File: config.mk
export PLATFORM = ihp-sg13g2
export DESIGN_NAME = dct_arbiter
export DESIGN_NICKNAME = d
export VERILOG_FILES = /design/src/rtl/dct_arbiter.sv
export SDC_FILE = /design/constraint.sdc
export NUM_CORES = 1
export LEC_CHECK = 0
export BUFFER_PORTS_ARGS = -buffer_cell sg13g2_buf_2
export CORE_AREA = 18 18 429 432
export CTS_CLUSTER_SIZE = 5
export DETAILED_ROUTE_END_ITERATION = 16
export DIE_AREA = 0 0 447 450
export SLEW_MARGIN = 15
export SYNTH_ARGS = -nofsm -noshare
export SYNTH_HDL_FRONTEND = slang
export SYNTH_SLANG_ARGS = --single-unit
File: constraint.sdc
create_clock -name clk -period 3.42 [get_ports clk]
set_clock_uncertainty 0.2 [all_clocks]
set_input_delay 0.171 -clock clk [delete_from_list [all_inputs] [get_ports clk]]
set_output_delay 0.171 -clock clk [all_outputs]
set_load 0.01 [all_outputs]
File: src/rtl/dct_arbiter.sv
// dct_arbiter
//   Round-robin arbiter sharing one 1-D DCT core among n_req requesters.
//   Winning requester vectors go to the core through a registered issue stage.
//   Each issued vector's requester index is queued in a tag FIFO. Core results
//   are routed back to requesters in issue order.
// Ports:
//   clk, rstn      clock, asynchronous active-low reset
//   req_i_*        per-requester request vectors/valids, req_o_ready grant
//   rsp_o_*        result data (broadcast) and per-requester result valid,
//                  rsp_i_ready per-requester result ready
//   dct_o_*        issue stage towards core input, dct_i_ready from core
//   dct_i_*        core result stream, dct_o_ready back to core
//   err            sticky: a core result arrived with no outstanding tag
//   inflight       tag FIFO occupancy
module dct_arbiter #(
    parameter int unsigned data_width = 256,
    parameter int unsigned n_req      = 2,
    parameter int unsigned tag_depth  = 4,
    localparam int unsigned tag_w     = (n_req > 1) ? $clog2(n_req) : 1,
    localparam int unsigned cnt_w     = $clog2(tag_depth + 1)
) (
    input  logic                        clk,
    input  logic                        rstn,
    input  logic [n_req*data_width-1:0] req_i_data,
    input  logic [n_req-1:0]            req_i_valid,
    output logic [n_req-1:0]            req_o_ready,
    output logic [data_width-1:0]       rsp_o_data,
    output logic [n_req-1:0]            rsp_o_valid,
    input  logic [n_req-1:0]            rsp_i_ready,
    output logic [data_width-1:0]       dct_o_data,
    output logic                        dct_o_valid,
    input  logic                        dct_i_ready,
    input  logic [data_width-1:0]       dct_i_data,
    input  logic                        dct_i_valid,
    output logic                        dct_o_ready,
    output logic                        err,
    output logic [cnt_w-1:0]            inflight
);

    localparam int unsigned ptr_w = (tag_depth > 1) ? $clog2(tag_depth) : 1;

    logic                  dct_o_valid_q, dct_o_valid_d;
    logic [data_width-1:0] dct_o_data_q, dct_o_data_d;
    logic [tag_w-1:0]      rr_ptr_q, rr_ptr_d;
    logic                  err_q, err_d;
    logic [cnt_w-1:0]      cnt_q, cnt_d;
    logic [ptr_w-1:0]      wr_ptr_q, wr_ptr_d;
    logic [ptr_w-1:0]      rd_ptr_q, rd_ptr_d;
    logic [tag_w-1:0]      tag_mem_q [tag_depth];
    logic [tag_w-1:0]      tag_mem_d [tag_depth];

    logic                  can_issue;
    logic                  found;
    logic [tag_w-1:0]      win;
    logic [tag_w-1:0]      sel;
    int unsigned           idx;
    logic                  push, pop, empty;
    logic [tag_w-1:0]      head;

    // Round-robin search starting at rr_ptr
    always_comb begin
        found = 1'b0;
        win   = '0;
        idx   = 0;
        sel   = '0;
        for (int unsigned i = 0; i < n_req; i++) begin
            idx = (int'(rr_ptr_q) + i) % n_req;
            sel = tag_w'(idx);
            if (!found && req_i_valid[sel]) begin
                found = 1'b1;
                win   = sel;
            end
        end
    end

    // A full FIFO blocks issue even when a pop happens in the same cycle
    assign can_issue = (!dct_o_valid_q || dct_i_ready) && (cnt_q < cnt_w'(tag_depth));
    assign push      = can_issue && found;

    always_comb begin
        req_o_ready = '0;
        if (push) req_o_ready[win] = 1'b1;
    end

    // Response routing from FIFO head; an empty FIFO drains stray results
    assign empty = (cnt_q == '0);
    assign head  = tag_mem_q[rd_ptr_q];

    always_comb begin
        rsp_o_valid = '0;
        dct_o_ready = 1'b1;
        if (!empty) begin
            rsp_o_valid[head] = dct_i_valid;
            dct_o_ready       = rsp_i_ready[head];
        end
    end

    assign pop        = !empty && dct_i_valid && dct_o_ready;
    assign rsp_o_data = dct_i_data;

    always_comb begin
        dct_o_valid_d = dct_o_valid_q;
        dct_o_data_d  = dct_o_data_q;
        rr_ptr_d      = rr_ptr_q;
        err_d         = err_q | (empty && dct_i_valid);
        cnt_d         = cnt_q + cnt_w'(push) - cnt_w'(pop);
        wr_ptr_d      = wr_ptr_q;
        rd_ptr_d      = rd_ptr_q;
        tag_mem_d     = tag_mem_q;
        if (push) begin
            dct_o_valid_d       = 1'b1;
            dct_o_data_d        = req_i_data[int'(win)*data_width +: data_width];
            rr_ptr_d            = (win == tag_w'(n_req - 1)) ? '0 : win + 1'b1;
            tag_mem_d[wr_ptr_q] = win;
            wr_ptr_d            = (wr_ptr_q == ptr_w'(tag_depth - 1)) ? '0 : wr_ptr_q + 1'b1;
        end else if (dct_o_valid_q && dct_i_ready) begin
            dct_o_valid_d = 1'b0;
        end
        if (pop) begin
            rd_ptr_d = (rd_ptr_q == ptr_w'(tag_depth - 1)) ? '0 : rd_ptr_q + 1'b1;
        end
    end

    always_ff @(posedge clk or negedge rstn) begin
        if (!rstn) begin
            dct_o_valid_q <= 1'b0;
            dct_o_data_q  <= '0;
            rr_ptr_q      <= '0;
            err_q         <= 1'b0;
            cnt_q         <= '0;
            wr_ptr_q      <= '0;
            rd_ptr_q      <= '0;
            for (int unsigned i = 0; i < tag_depth; i++) tag_mem_q[i] <= '0;
        end else begin
            dct_o_valid_q <= dct_o_valid_d;
            dct_o_data_q  <= dct_o_data_d;
            rr_ptr_q      <= rr_ptr_d;
            err_q         <= err_d;
            cnt_q         <= cnt_d;
            wr_ptr_q      <= wr_ptr_d;
            rd_ptr_q      <= rd_ptr_d;
            tag_mem_q     <= tag_mem_d;
        end
    end

    assign dct_o_valid = dct_o_valid_q;
    assign dct_o_data  = dct_o_data_q;
    assign err         = err_q;
    assign inflight    = cnt_q;

endmodule

==> results of run 1 <==
per-layer routing:
layer / track usage, % / vias up
Metal5: 0.003338 / -
Metal4: 2.990 / 34
Metal3: 12.04 / 999
Metal2: 18.22 / 8404
Metal1: - / 8098
stage by stage:
stage	hold slack, ns	worst slack, ns
finish	0.06369	0.9199
global route	0.01410	0.5942
CTS	-0.09017	0.7857
detailed placement	0.07468	0.7450
global placement	0.07086	0.7364
floorplan	0.06218	2.159
final timing paths:
check | startpoint | endpoint | depth (start not counted)
worst max-delay path | rr_ptr_q | dct_o_data[111] | 10
worst min-delay path | dct_i_ready | dct_o_valid | 4
worst max register to register | rr_ptr_q | dct_o_data[111] | 10
worst min register to register | dct_o_data[97] | dct_o_data[97] | 2
max in group asynchronous | rstn | dct_o_data[27] | 5
min in group asynchronous | rstn | dct_o_data[142] | 2
where the power goes:
part           internal, mW  switching [mW]
sequential             6.28           0.506
combinational          2.28            2.49
clock                  2.75            1.19
logic make-up (layout without fill, tap and decap cells):
family	Yosys count	in the layout
flops	270	270
simple gates	540	540
compound gates	522	522
mux	3	3
xor+xnor	6	6
buf+inv	379	1608
final cells by class:
cell class                      count  area, um^2
Multi-Input combinational cell   1071        9351
Fill cell                       11300      126100
Inverter                            5       27.22
Clock buffer                       65        2948
Timing Repair Buffer             1538       17390
Sequential cell                   270       13230
critical path, delay by kind of cell, from the launching register on:
| kind | cells | cell delay (ns) |
|---|---|---|
| AOI/OAI and AO/OA | 3 | 0.58 |
| buffers and inverters | 7 | 1.41 |
| DFF | 1 | 0.16 |
sequential cells by signal, summed over array words and instances, names as in the netlist:
register	flops
inflight	3
err	1
rr_ptr_q	1
tag_mem_q	4
wr_ptr_q	2
dct_o_valid	1
rd_ptr_q	2
dct_o_data	256
Yosys cell counts:
library cell	count	area [um^2]
nor3_1	2	18.14
a21o_1	2	25.40
and2_1	256	2322
buf_4	43	624.2
mux2_1	1	18.14
or3_1	1	12.70
xnor2_1	5	72.58
a22oi_1	1	10.85
nor3_2	2	32.66
buf_2	53	480.8
buf_1	262	1901
inv_1	5	27.22
nand2b_1	1	9.072
nor2b_1	2	18.14
nand2_1	261	1894
a21oi_1	258	2341
or2_1	1	9.072
nand3b_1	1	12.70
mux4_1	1	38.10
dfrbpq_1	270	13230
nand2b_2	1	14.52
nand4_1	1	10.89
buf_8	16	377.4
or2_2	1	10.89
o21ai_1	261	2368
nor2_1	7	50.80
mux2_2	1	19.96
xor2_1	1	14.52
nand3_1	3	27.22
repair_timing:
item                                   CTS  global route
endpoints found under the hold margin  259            12
gates resized for setup                  0             0
hold buffers                           489            23
==> impl_metrics.py, run 1 <==
metrics = {
    "status": {
        "status": "completed",
    },
    "sta": {
        "finalCritPeriodShare_pct": 73.10,
        "rsz0062_at_grt": "no",
        "setup_viol": 0,
        "finalCriticalPeriod_ns": 2.500,
        "worst_pin_slew_ns": 0.8720,
        "drv_fanout": 0,
        "hold_viol_final": 0,
        "slew_headroom_pct": 65.22,
        "fin_setup_tns_ns": 0,
        "slew_violations": 0,
        "fmax_mhz": 400.0,
    },
    "power": {
        "powerDensity_mw_per_mm2": 361.3,
        "power_mw": 15.51,
        "ir_drop_mv": 6.687,
        "power.leakage_nw": 8321,
    },
    "drt": {
        "routed_wl_um": 132100,
        "dr.first_iter.drc_count": 1295,
        "top_layer": "Metal5",
        "avgViaCountPerCell": 5.946,
        "wl_per_cell_um": 44.80,
        "first_pass_iters": 5,
        "metal2_length_um": 63120,
        "antenna_left": 0,
        "drc": 0,
        "metal3_wirelength_um": 54360,
        "vias": 17540,
        "metal4_length_um": 14540,
    },
    "global_route": {
        "grt_use_total_pct": 8.081,
        "antenna_found_initial": 4,
        "overflow": 0,
        "grt_pass1_wl_um": 174300,
        "first_global_vias": 17280,
        "grt_max_degree": 9,
    },
    "synth": {
        "avgSynthCellArea_um2": 15.11,
        "synth-xor-area-share_pct": 0.3351,
        "ys_ff_latch": 270,
        "synth_compound_area_share_pct": 18.26,
        "synth_area_mm2": 0.02599,
        "synth_comb_area_leader": "compound AO/OA/AOI/OAI gates",
        "synthMuxAreaShare_pct": 0.2932,
        "yosys.area_share.simple_pct": 17.10,
        "postSynthCellCount": 1720,
        "yosysSeqAreaShare_pct": 50.89,
        "synth_cell_types": 29,
        "ys_warn_count": 1,
        "syn_nets": 2496,
    },
    "clock_tree": {
        "clkSinkCount": 270,
        "clk_path_buf_depth": 3,
        "clk_latency_ns": 0.29,
        "path_clk_slew_ns": 0.02,
        "h-tree-depth": 3,
        "cts_setup_buffers": 0,
        "root_buffer": "buf_16",
        "numCtsBuffers": 63,
        "cts_tree": "built",
    },
    "worst_hold_path": {
        "hp-class": "input port to flop",
    },
    "floorplan": {
        "die_height_um": 450,
        "die-width_um": 447,
        "start_util_pct": 15.37,
        "core_area_mm2": 0.1691,
        "die_area_mm2": 0.2012,
        "taps": 0,
        "rows": 109,
        "num_io_pins": 1298,
    },
    "critical_path": {
        "r2r_slack_ns": 0.92,
        "path_cells": "inv_1, a21o_1, buf_2, buf_1, buf_1, buf_1, buf_1, a21oi_1, dlygate4sd3_1, o21ai_1",
        "critPathCaptureType": "flop",
        "cp_common_cell": "buf_1",
        "critPathRequiredTime_ns": 3.36,
        "path_max_fanout": 8,
        "max_stage_delay_ns": 0.41,
        "critPathLaunchType": "flop",
        "arrival_ns": 2.44,
        "cp_slowest_cell": "dlygate4sd3_1",
        "path_class": "flop to flop",
    },
    "place": {
        "dp_hpwl_um": 102000,
        "port_buffers": 785,
        "place_congestion": 0.6045,
        "place_area_mm2": 0.03164,
        "placedCellCount": 2372,
    },
    "final_layout": {
        "final_layout_size_suffix_gt1_share_pct": 29.94,
        "area_growth_pct": 65.24,
        "stdcell_count": 2949,
        "final_cell_area_mm2": 0.04295,
        "layout_commonest_cell": "buf_2",
        "final_util_pct": 25.40,
        "n_antenna_cell": 0,
        "layout_common_cells": "buf_2 (803), dlygate4sd3_1 (512), dfrbpq_1 (270)",
        "nets": 3725,
    },
    "run": {
        "drv_cap": 0,
    },
}
No activity file was read; power rests on OpenSTA's default activity.
==> inputs of run 2 (changes only) <==
CORE_AREA = 18 18 427 430   (was 18 18 429 432)
DIE_AREA = 0 0 445 448   (was 0 0 447 450)
clock period = 2.1 ns   (was 3.42 ns; I/O delays follow)
==> run 2 against run 1 <==
The run now ends with fanout limit unresolved. Cell count rose by 0.88%. Cell area grew 0.79%. Utilization grew 0.56 points. Largest power group unchanged. Setup slack worse by 0.85 ns. Non-clock buffer count is 20 higher. Fmax up 23%. Highest routed layer unchanged. Global-route usage barely moved. Sequential cell count is the same. Count of clock-buffer cells in the layout did not move. Register-to-register slack worse by 0.85 ns. Largest cell class unchanged. Routed wire length decreased by 0.33%. Sequential share of layout area decreased by 0.24 points.
==> impl_metrics.py, run 2 (synthesis gave the netlist of run 1 again) <==
metrics = {
    "status": {
        "status": "finished with violations",
        "violations": "fanout limit",
    },
    "power": {
        "power.leakage_nw": 8162,
        "ir_drop_mv": 10.79,
        "powerDensity_mw_per_mm2": 586.1,
    },
    "sta": {
        "finalCritPeriodShare_pct": 96.65,
        "setup_viol": 0,
        "worst_pin_slew_ns": 0.2895,
        "slew_headroom_pct": 88.45,
        "hold_viol_final": 0,
        "finalCriticalPeriod_ns": 2.030,
        "slew_violations": 0,
        "fmax_mhz": 492.7,
        "fin_setup_tns_ns": 0,
        "drv_fanout": 1,
    },
    "drt": {
        "routed_wl_um": 131700,
        "drc": 0,
        "antenna_left": 0,
        "wl_per_cell_um": 44.26,
        "avgViaCountPerCell": 5.906,
        "dr.first_iter.drc_count": 1229,
        "vias": 17570,
        "first_pass_iters": 5,
    },
    "final_layout": {
        "final_layout_size_suffix_gt1_share_pct": 30.25,
        "nets": 3745,
        "final_util_pct": 25.96,
        "largest_reg_flops": 256,
        "n_fill_cell": 11090,
        "ff_latch_area_mm2": 0.01323,
        "multi_input_area_mm2": 0.009357,
        "layout_common_cells": "buf_2 (811), dlygate4sd3_1 (516), dfrbpq_1 (270)",
        "layout_commonest_cell": "buf_2",
        "area_growth_pct": 66.55,
    },
    "floorplan": {
        "core_area_mm2": 0.1668,
        "start_util_pct": 15.59,
        "rows": 108,
        "num_io_pins": 1298,
        "die_area_mm2": 0.1994,
        "die-width_um": 445,
        "die_height_um": 448,
        "taps": 0,
    },
    "run": {
        "drv_cap": 0,
    },
    "critical_path": {
        "critPathCaptureType": "flop",
        "arrival_ns": 1.99,
        "path_max_fanout": 7,
        "critPathRequiredTime_ns": 2.06,
        "path_class": "flop to flop",
        "critPathLaunchType": "flop",
    },
    "clock_tree": {
        "root_buffer": "buf_16",
        "cts_setup_buffers": 0,
        "clk_latency_ns": 0.29,
        "cts_tree": "built",
        "h-tree-depth": 3,
        "path_clk_slew_ns": 0.02,
        "clk_path_buf_depth": 3,
        "numCtsBuffers": 63,
        "clkSinkCount": 270,
    },
    "global_route": {
        "grt_pass1_wl_um": 172900,
        "grt_use_total_pct": 8.105,
        "overflow": 0,
        "grt_max_degree": 9,
        "first_global_vias": 17320,
        "antenna_found_initial": 9,
    },
    "worst_hold_path": {
        "hp-class": "input port to primary output",
    },
    "place": {
        "port_buffers": 785,
        "dp_hpwl_um": 101800,
        "place_congestion": 0.5517,
    },
}
## run 2: cell types whose count changed in the layout (fill, tap and decap cells not counted), sizes merged
cell / change
dlygate4sd3: +4
antennanp: +6
buf: +16
## run 2: final cells by class
class | instances | area share [%]
diodes | 6 | 0.07545
clock buffers | 65 | 6.811
inverters | 5 | 0.06287
multi-input cells | 1071 | 21.62
flip-flops and latches | 270 | 30.56
repair buffers | 1558 | 40.88
## run 2: per-layer routing
metal   global-route usage (%)  wire length, um
Metal2                   18.04            62350
Metal3                   11.79            53120
Metal4                   2.893            14170
Metal5                  0.4656             2036
## run 2: per-stage QoR
stage               cell area (um^2)  setup slack (ns)  instances  hold slack (ns)  power, mW
finish                         43290           0.07030       2975          0.01001      25.37
CTS                            42850           0.05813       2945          -0.1688      25.21
detailed placement             31870            0.2941       2388          0.01004      17.63
global route                   43270          -0.05822       2972          0.01007      26.53
global placement               31860            0.3166       2387          0.01004      17.51
floorplan                      25990            0.8393       1720         0.002008      14.22
## run 2: path summary, 6_finish.rpt
path | start | cells after the start | to | slack [ns]
max | rr_ptr_q | 9 | dct_o_data[116] | 0.07
max in group asynchronous | rstn | 5 | dct_o_data[69] | 1.01
max reg2reg | rr_ptr_q | 9 | dct_o_data[116] | 0.07
min reg2reg | dct_o_data[112] | 2 | dct_o_data[112] | 0.08
min in group asynchronous | rstn | 2 | dct_o_data[165] | 0.07
min | dct_i_data[126] | 0 | rsp_o_data[126] | 0.01
## run 2: critical path, stage by stage, from the launching register on
cell and delay (ns):
dfrbpq_1 0.17, inv_1 0.08, a21o_1 0.17, buf_8 0.12
buf_2 0.13, buf_1 0.18, buf_1 0.21, a21oi_1 0.11
dlygate4sd3_1 0.42, o21ai_1 0.09
## run 2: what timing repair did
action | CTS | global route
gates resized for setup | 0 | 3
hold buffers | 492 | 24
hold endpoints to repair | 263 | 13
setup endpoints to repair | 0 | 37
## run 2: power by group
group	internal [mW]	switching, mW
logic	3.81	4.07
registers	10.2	0.829
clock network	4.48	1.94
==> inputs of run 3 (changes only) <==
ABC_AREA = 1   (was default)
CORE_AREA = 35 35 411 414   (was 18 18 427 430)
DIE_AREA = 0 0 446 449   (was 0 0 445 448)
==> run 3 against run 2 <==
Fmax rose by 0.98%. Count of clock-buffer cells in the layout did not move. Register-to-register slack improved by 0.02 ns. Routed wire length rose by 16%. Setup slack improved by 0.020 ns. Cell area fell by 4.2%. The run now ends clean. Sequential cell count did not move. Clock power rose by 2%. Worst hold slack did not move. Critical path depth rose by 1. Synthesized cell count fell by 5.9%. Combinational power rose by 18%.
==> impl_metrics.py, run 3 <==
metrics = {
    "sta": {
        "setup_viol": 0,
        "finalCritPeriodShare_pct": 95.71,
        "finalCriticalPeriod_ns": 2.010,
        "slew_headroom_pct": 87.08,
        "holdWs_ns": 0.01001,
        "hold_viol_final": 0,
        "worst_pin_slew_ns": 0.3240,
        "fmax_mhz": 497.5,
        "drv_fanout": 0,
        "slew_violations": 0,
    },
    "critical_path": {
        "critPathRequiredTime_ns": 2.07,
        "arrival_ns": 1.98,
        "r2r_slack_ns": 0.09,
        "max_stage_delay_ns": 0.37,
        "path_class": "flop to flop",
        "crit_start": "dct_o_valid",
        "path_max_fanout": 8,
        "path_cells": "nand2b_1, nand2_2, buf_8, buf_1, buf_1, buf_2, buf_2, nand2_1, nand3_1, dlygate4sd3_1",
        "cp_slowest_cell": "dlygate4sd3_1",
        "critPathCaptureType": "flop",
        "crit_family": "buffers and inverters",
        "rr_startpoint": "dct_o_valid",
        "reg2reg_depth": 10,
        "path_buf_inv": 6,
        "critPathLaunchType": "flop",
        "rr_endpoint": "dct_o_data[25]",
    },
    "final_layout": {
        "area_growth_pct": 72.43,
        "nets": 3621,
        "stdcell_count": 2849,
        "final_layout_size_suffix_gt1_share_pct": 31.70,
        "layout_commonest_cell": "buf_2",
        "layout_common_cells": "buf_2 (814), dlygate4sd3_1 (519), nand2_1 (506)",
        "largest_reg_flops": 256,
    },
    "drt": {
        "antenna_left": 0,
        "dr.first_iter.drc_count": 1277,
        "avgViaCountPerCell": 6.033,
        "routed_wl_um": 152700,
        "vias": 17190,
        "wl_per_cell_um": 53.61,
        "drc": 0,
        "first_pass_iters": 5,
    },
    "power": {
        "power.leakage_nw": 6610,
        "powerDensity_mw_per_mm2": 657.1,
        "ir_drop_mv": 16.06,
        "power_mw": 27.25,
    },
    "clock_tree": {
        "clk_path_buf_depth": 3,
        "clk_latency_ns": 0.29,
        "numCtsBuffers": 63,
        "path_clk_slew_ns": 0.02,
        "cts_tree": "built",
        "root_buffer": "buf_16",
        "h-tree-depth": 3,
        "cts_setup_buffers": 0,
        "clkSinkCount": 270,
    },
    "floorplan": {
        "die-width_um": 446,
        "core_area_mm2": 0.1406,
        "num_io_pins": 1298,
        "start_util_pct": 17.10,
        "die_area_mm2": 0.2003,
        "rows": 99,
        "die_height_um": 449,
        "taps": 0,
    },
    "global_route": {
        "overflow": 0,
        "antenna_found_initial": 16,
        "grt_pass1_wl_um": 191300,
        "grt_use_total_pct": 9.359,
        "first_global_vias": 17480,
        "grt_max_degree": 9,
    },
    "synth": {
        "synth.area.top_cells": "dfrbpq_1 (55%), nand2_1 (15%), buf_1 (8.4%), nand3_1 (6.5%), a22oi_1 (4.2%)",
        "avgSynthCellArea_um2": 14.85,
        "synth_top_area_share_pct": 55.01,
        "postSynthCellCount": 1619,
        "yosysSeqAreaShare_pct": 55.01,
        "synthTopCellsByCount": "nand2_1 (506), buf_1 (278), dfrbpq_1 (270), nand3_1 (172), inv_1 (106)",
        "ys_warn_count": 1,
        "synth_top_cell_by_area": "dfrbpq_1",
        "ys.flop_type": "dfrbpq_1",
        "synth_cell_types": 20,
        "yosys.cell_count.top_type": "nand2_1",
        "ys_ff_latch": 270,
        "syn_nets": 2395,
        "synth_area_mm2": 0.02405,
    },
    "place": {
        "place_congestion": 0.6374,
        "placedCellCount": 2261,
        "dp_hpwl_um": 120200,
        "port_buffers": 785,
    },
    "worst_hold_path": {
        "hp-class": "input port to primary output",
        "hold_path.startpoint": "dct_i_data[141]",
        "min_to": "rsp_o_data[141]",
        "hold_depth": 0,
    },
    "status": {
        "status": "completed",
    },
    "run": {
        "drv_cap": 0,
    },
}
## run 3: cell types whose count changed in the layout (fill, tap and decap cells not counted), moves of 55 or more
cell	delta
and2_1	-256
a21oi_1	-251
nand2_1	+245
nand3_1	+169
o21ai_1	-164
inv_1	+101
a22oi_1	+91
buf_1	-55
## run 3: metal layers
metal   wire length [um]  GRT usage (%)  up-vias
Metal3             68140          15.23      994
Metal1                 -              -     7653
Metal4              6980         0.5285       94
Metal2             70670          20.40     8447
Metal5              6942          1.588        -
## run 3: cell families after synthesis
family | count (synthesis) | share of synthesized area (%)
AO/OA/AOI/OAI | 196 | 8.090
XOR/XNOR | 5 | 0.3018
buffers and inverters | 450 | 14.03
flip-flops | 270 | 55.01
AND/OR/NAND/NOR | 698 | 22.57
## run 3: cell type report
cell class              instances  area [um^2]
fillers                      9205        99180
clock buffers                  65         2948
inverters                     107        587.9
flip-flops and latches        270        13230
repair buffers               1504        17230
multi-input cells             899         7455
diodes                          4        21.77
## run 3: worst max-delay path by stage
stage                     slack (ns)               to  cells past startpoint
after floorplan                 0.87      inflight[1]                     10
after global placement          0.26  dct_o_data[180]                     11
after detailed placement        0.21   dct_o_data[48]                     10
after CTS                       0.01   dct_o_data[10]                      8
after global routing          -0.007   dct_o_data[98]                      8
final                           0.09   dct_o_data[25]                     10
## run 3: where the power goes
group / switching, mW / internal [mW]
combinational: 4.61 / 4.71
sequential: 1.00 / 10.4
clock: 2.05 / 4.48
## run 3: timing repair
action	in CTS	in global routing
endpoints found under the setup margin	0	103
hold endpoints to repair	271	53
hold buffers	466	53
resized for setup	0	20
## run 3: worst reg2reg max path, stage by stage, from the launching register on
cell           delay (ns)
dfrbpq_1             0.18
nand2b_1             0.15
nand2_2              0.13
buf_8                0.13
buf_1                0.13
buf_1                0.17
buf_2                0.16
buf_2                0.15
nand2_1              0.07
nand3_1              0.05
dlygate4sd3_1        0.37
## run 3: through the flow
step	setup WS, ns	util (%)	area, um^2	TNS (ns)
finish	0.09005	29.48	41470	0
global route	-0.006715	29.47	41460	-0.006715
CTS	0.01254	28.82	40530	0
detailed placement	0.2084	21.31	29970	0
global placement	0.2562	21.31	29970	0
floorplan	0.8720	-	24050	0
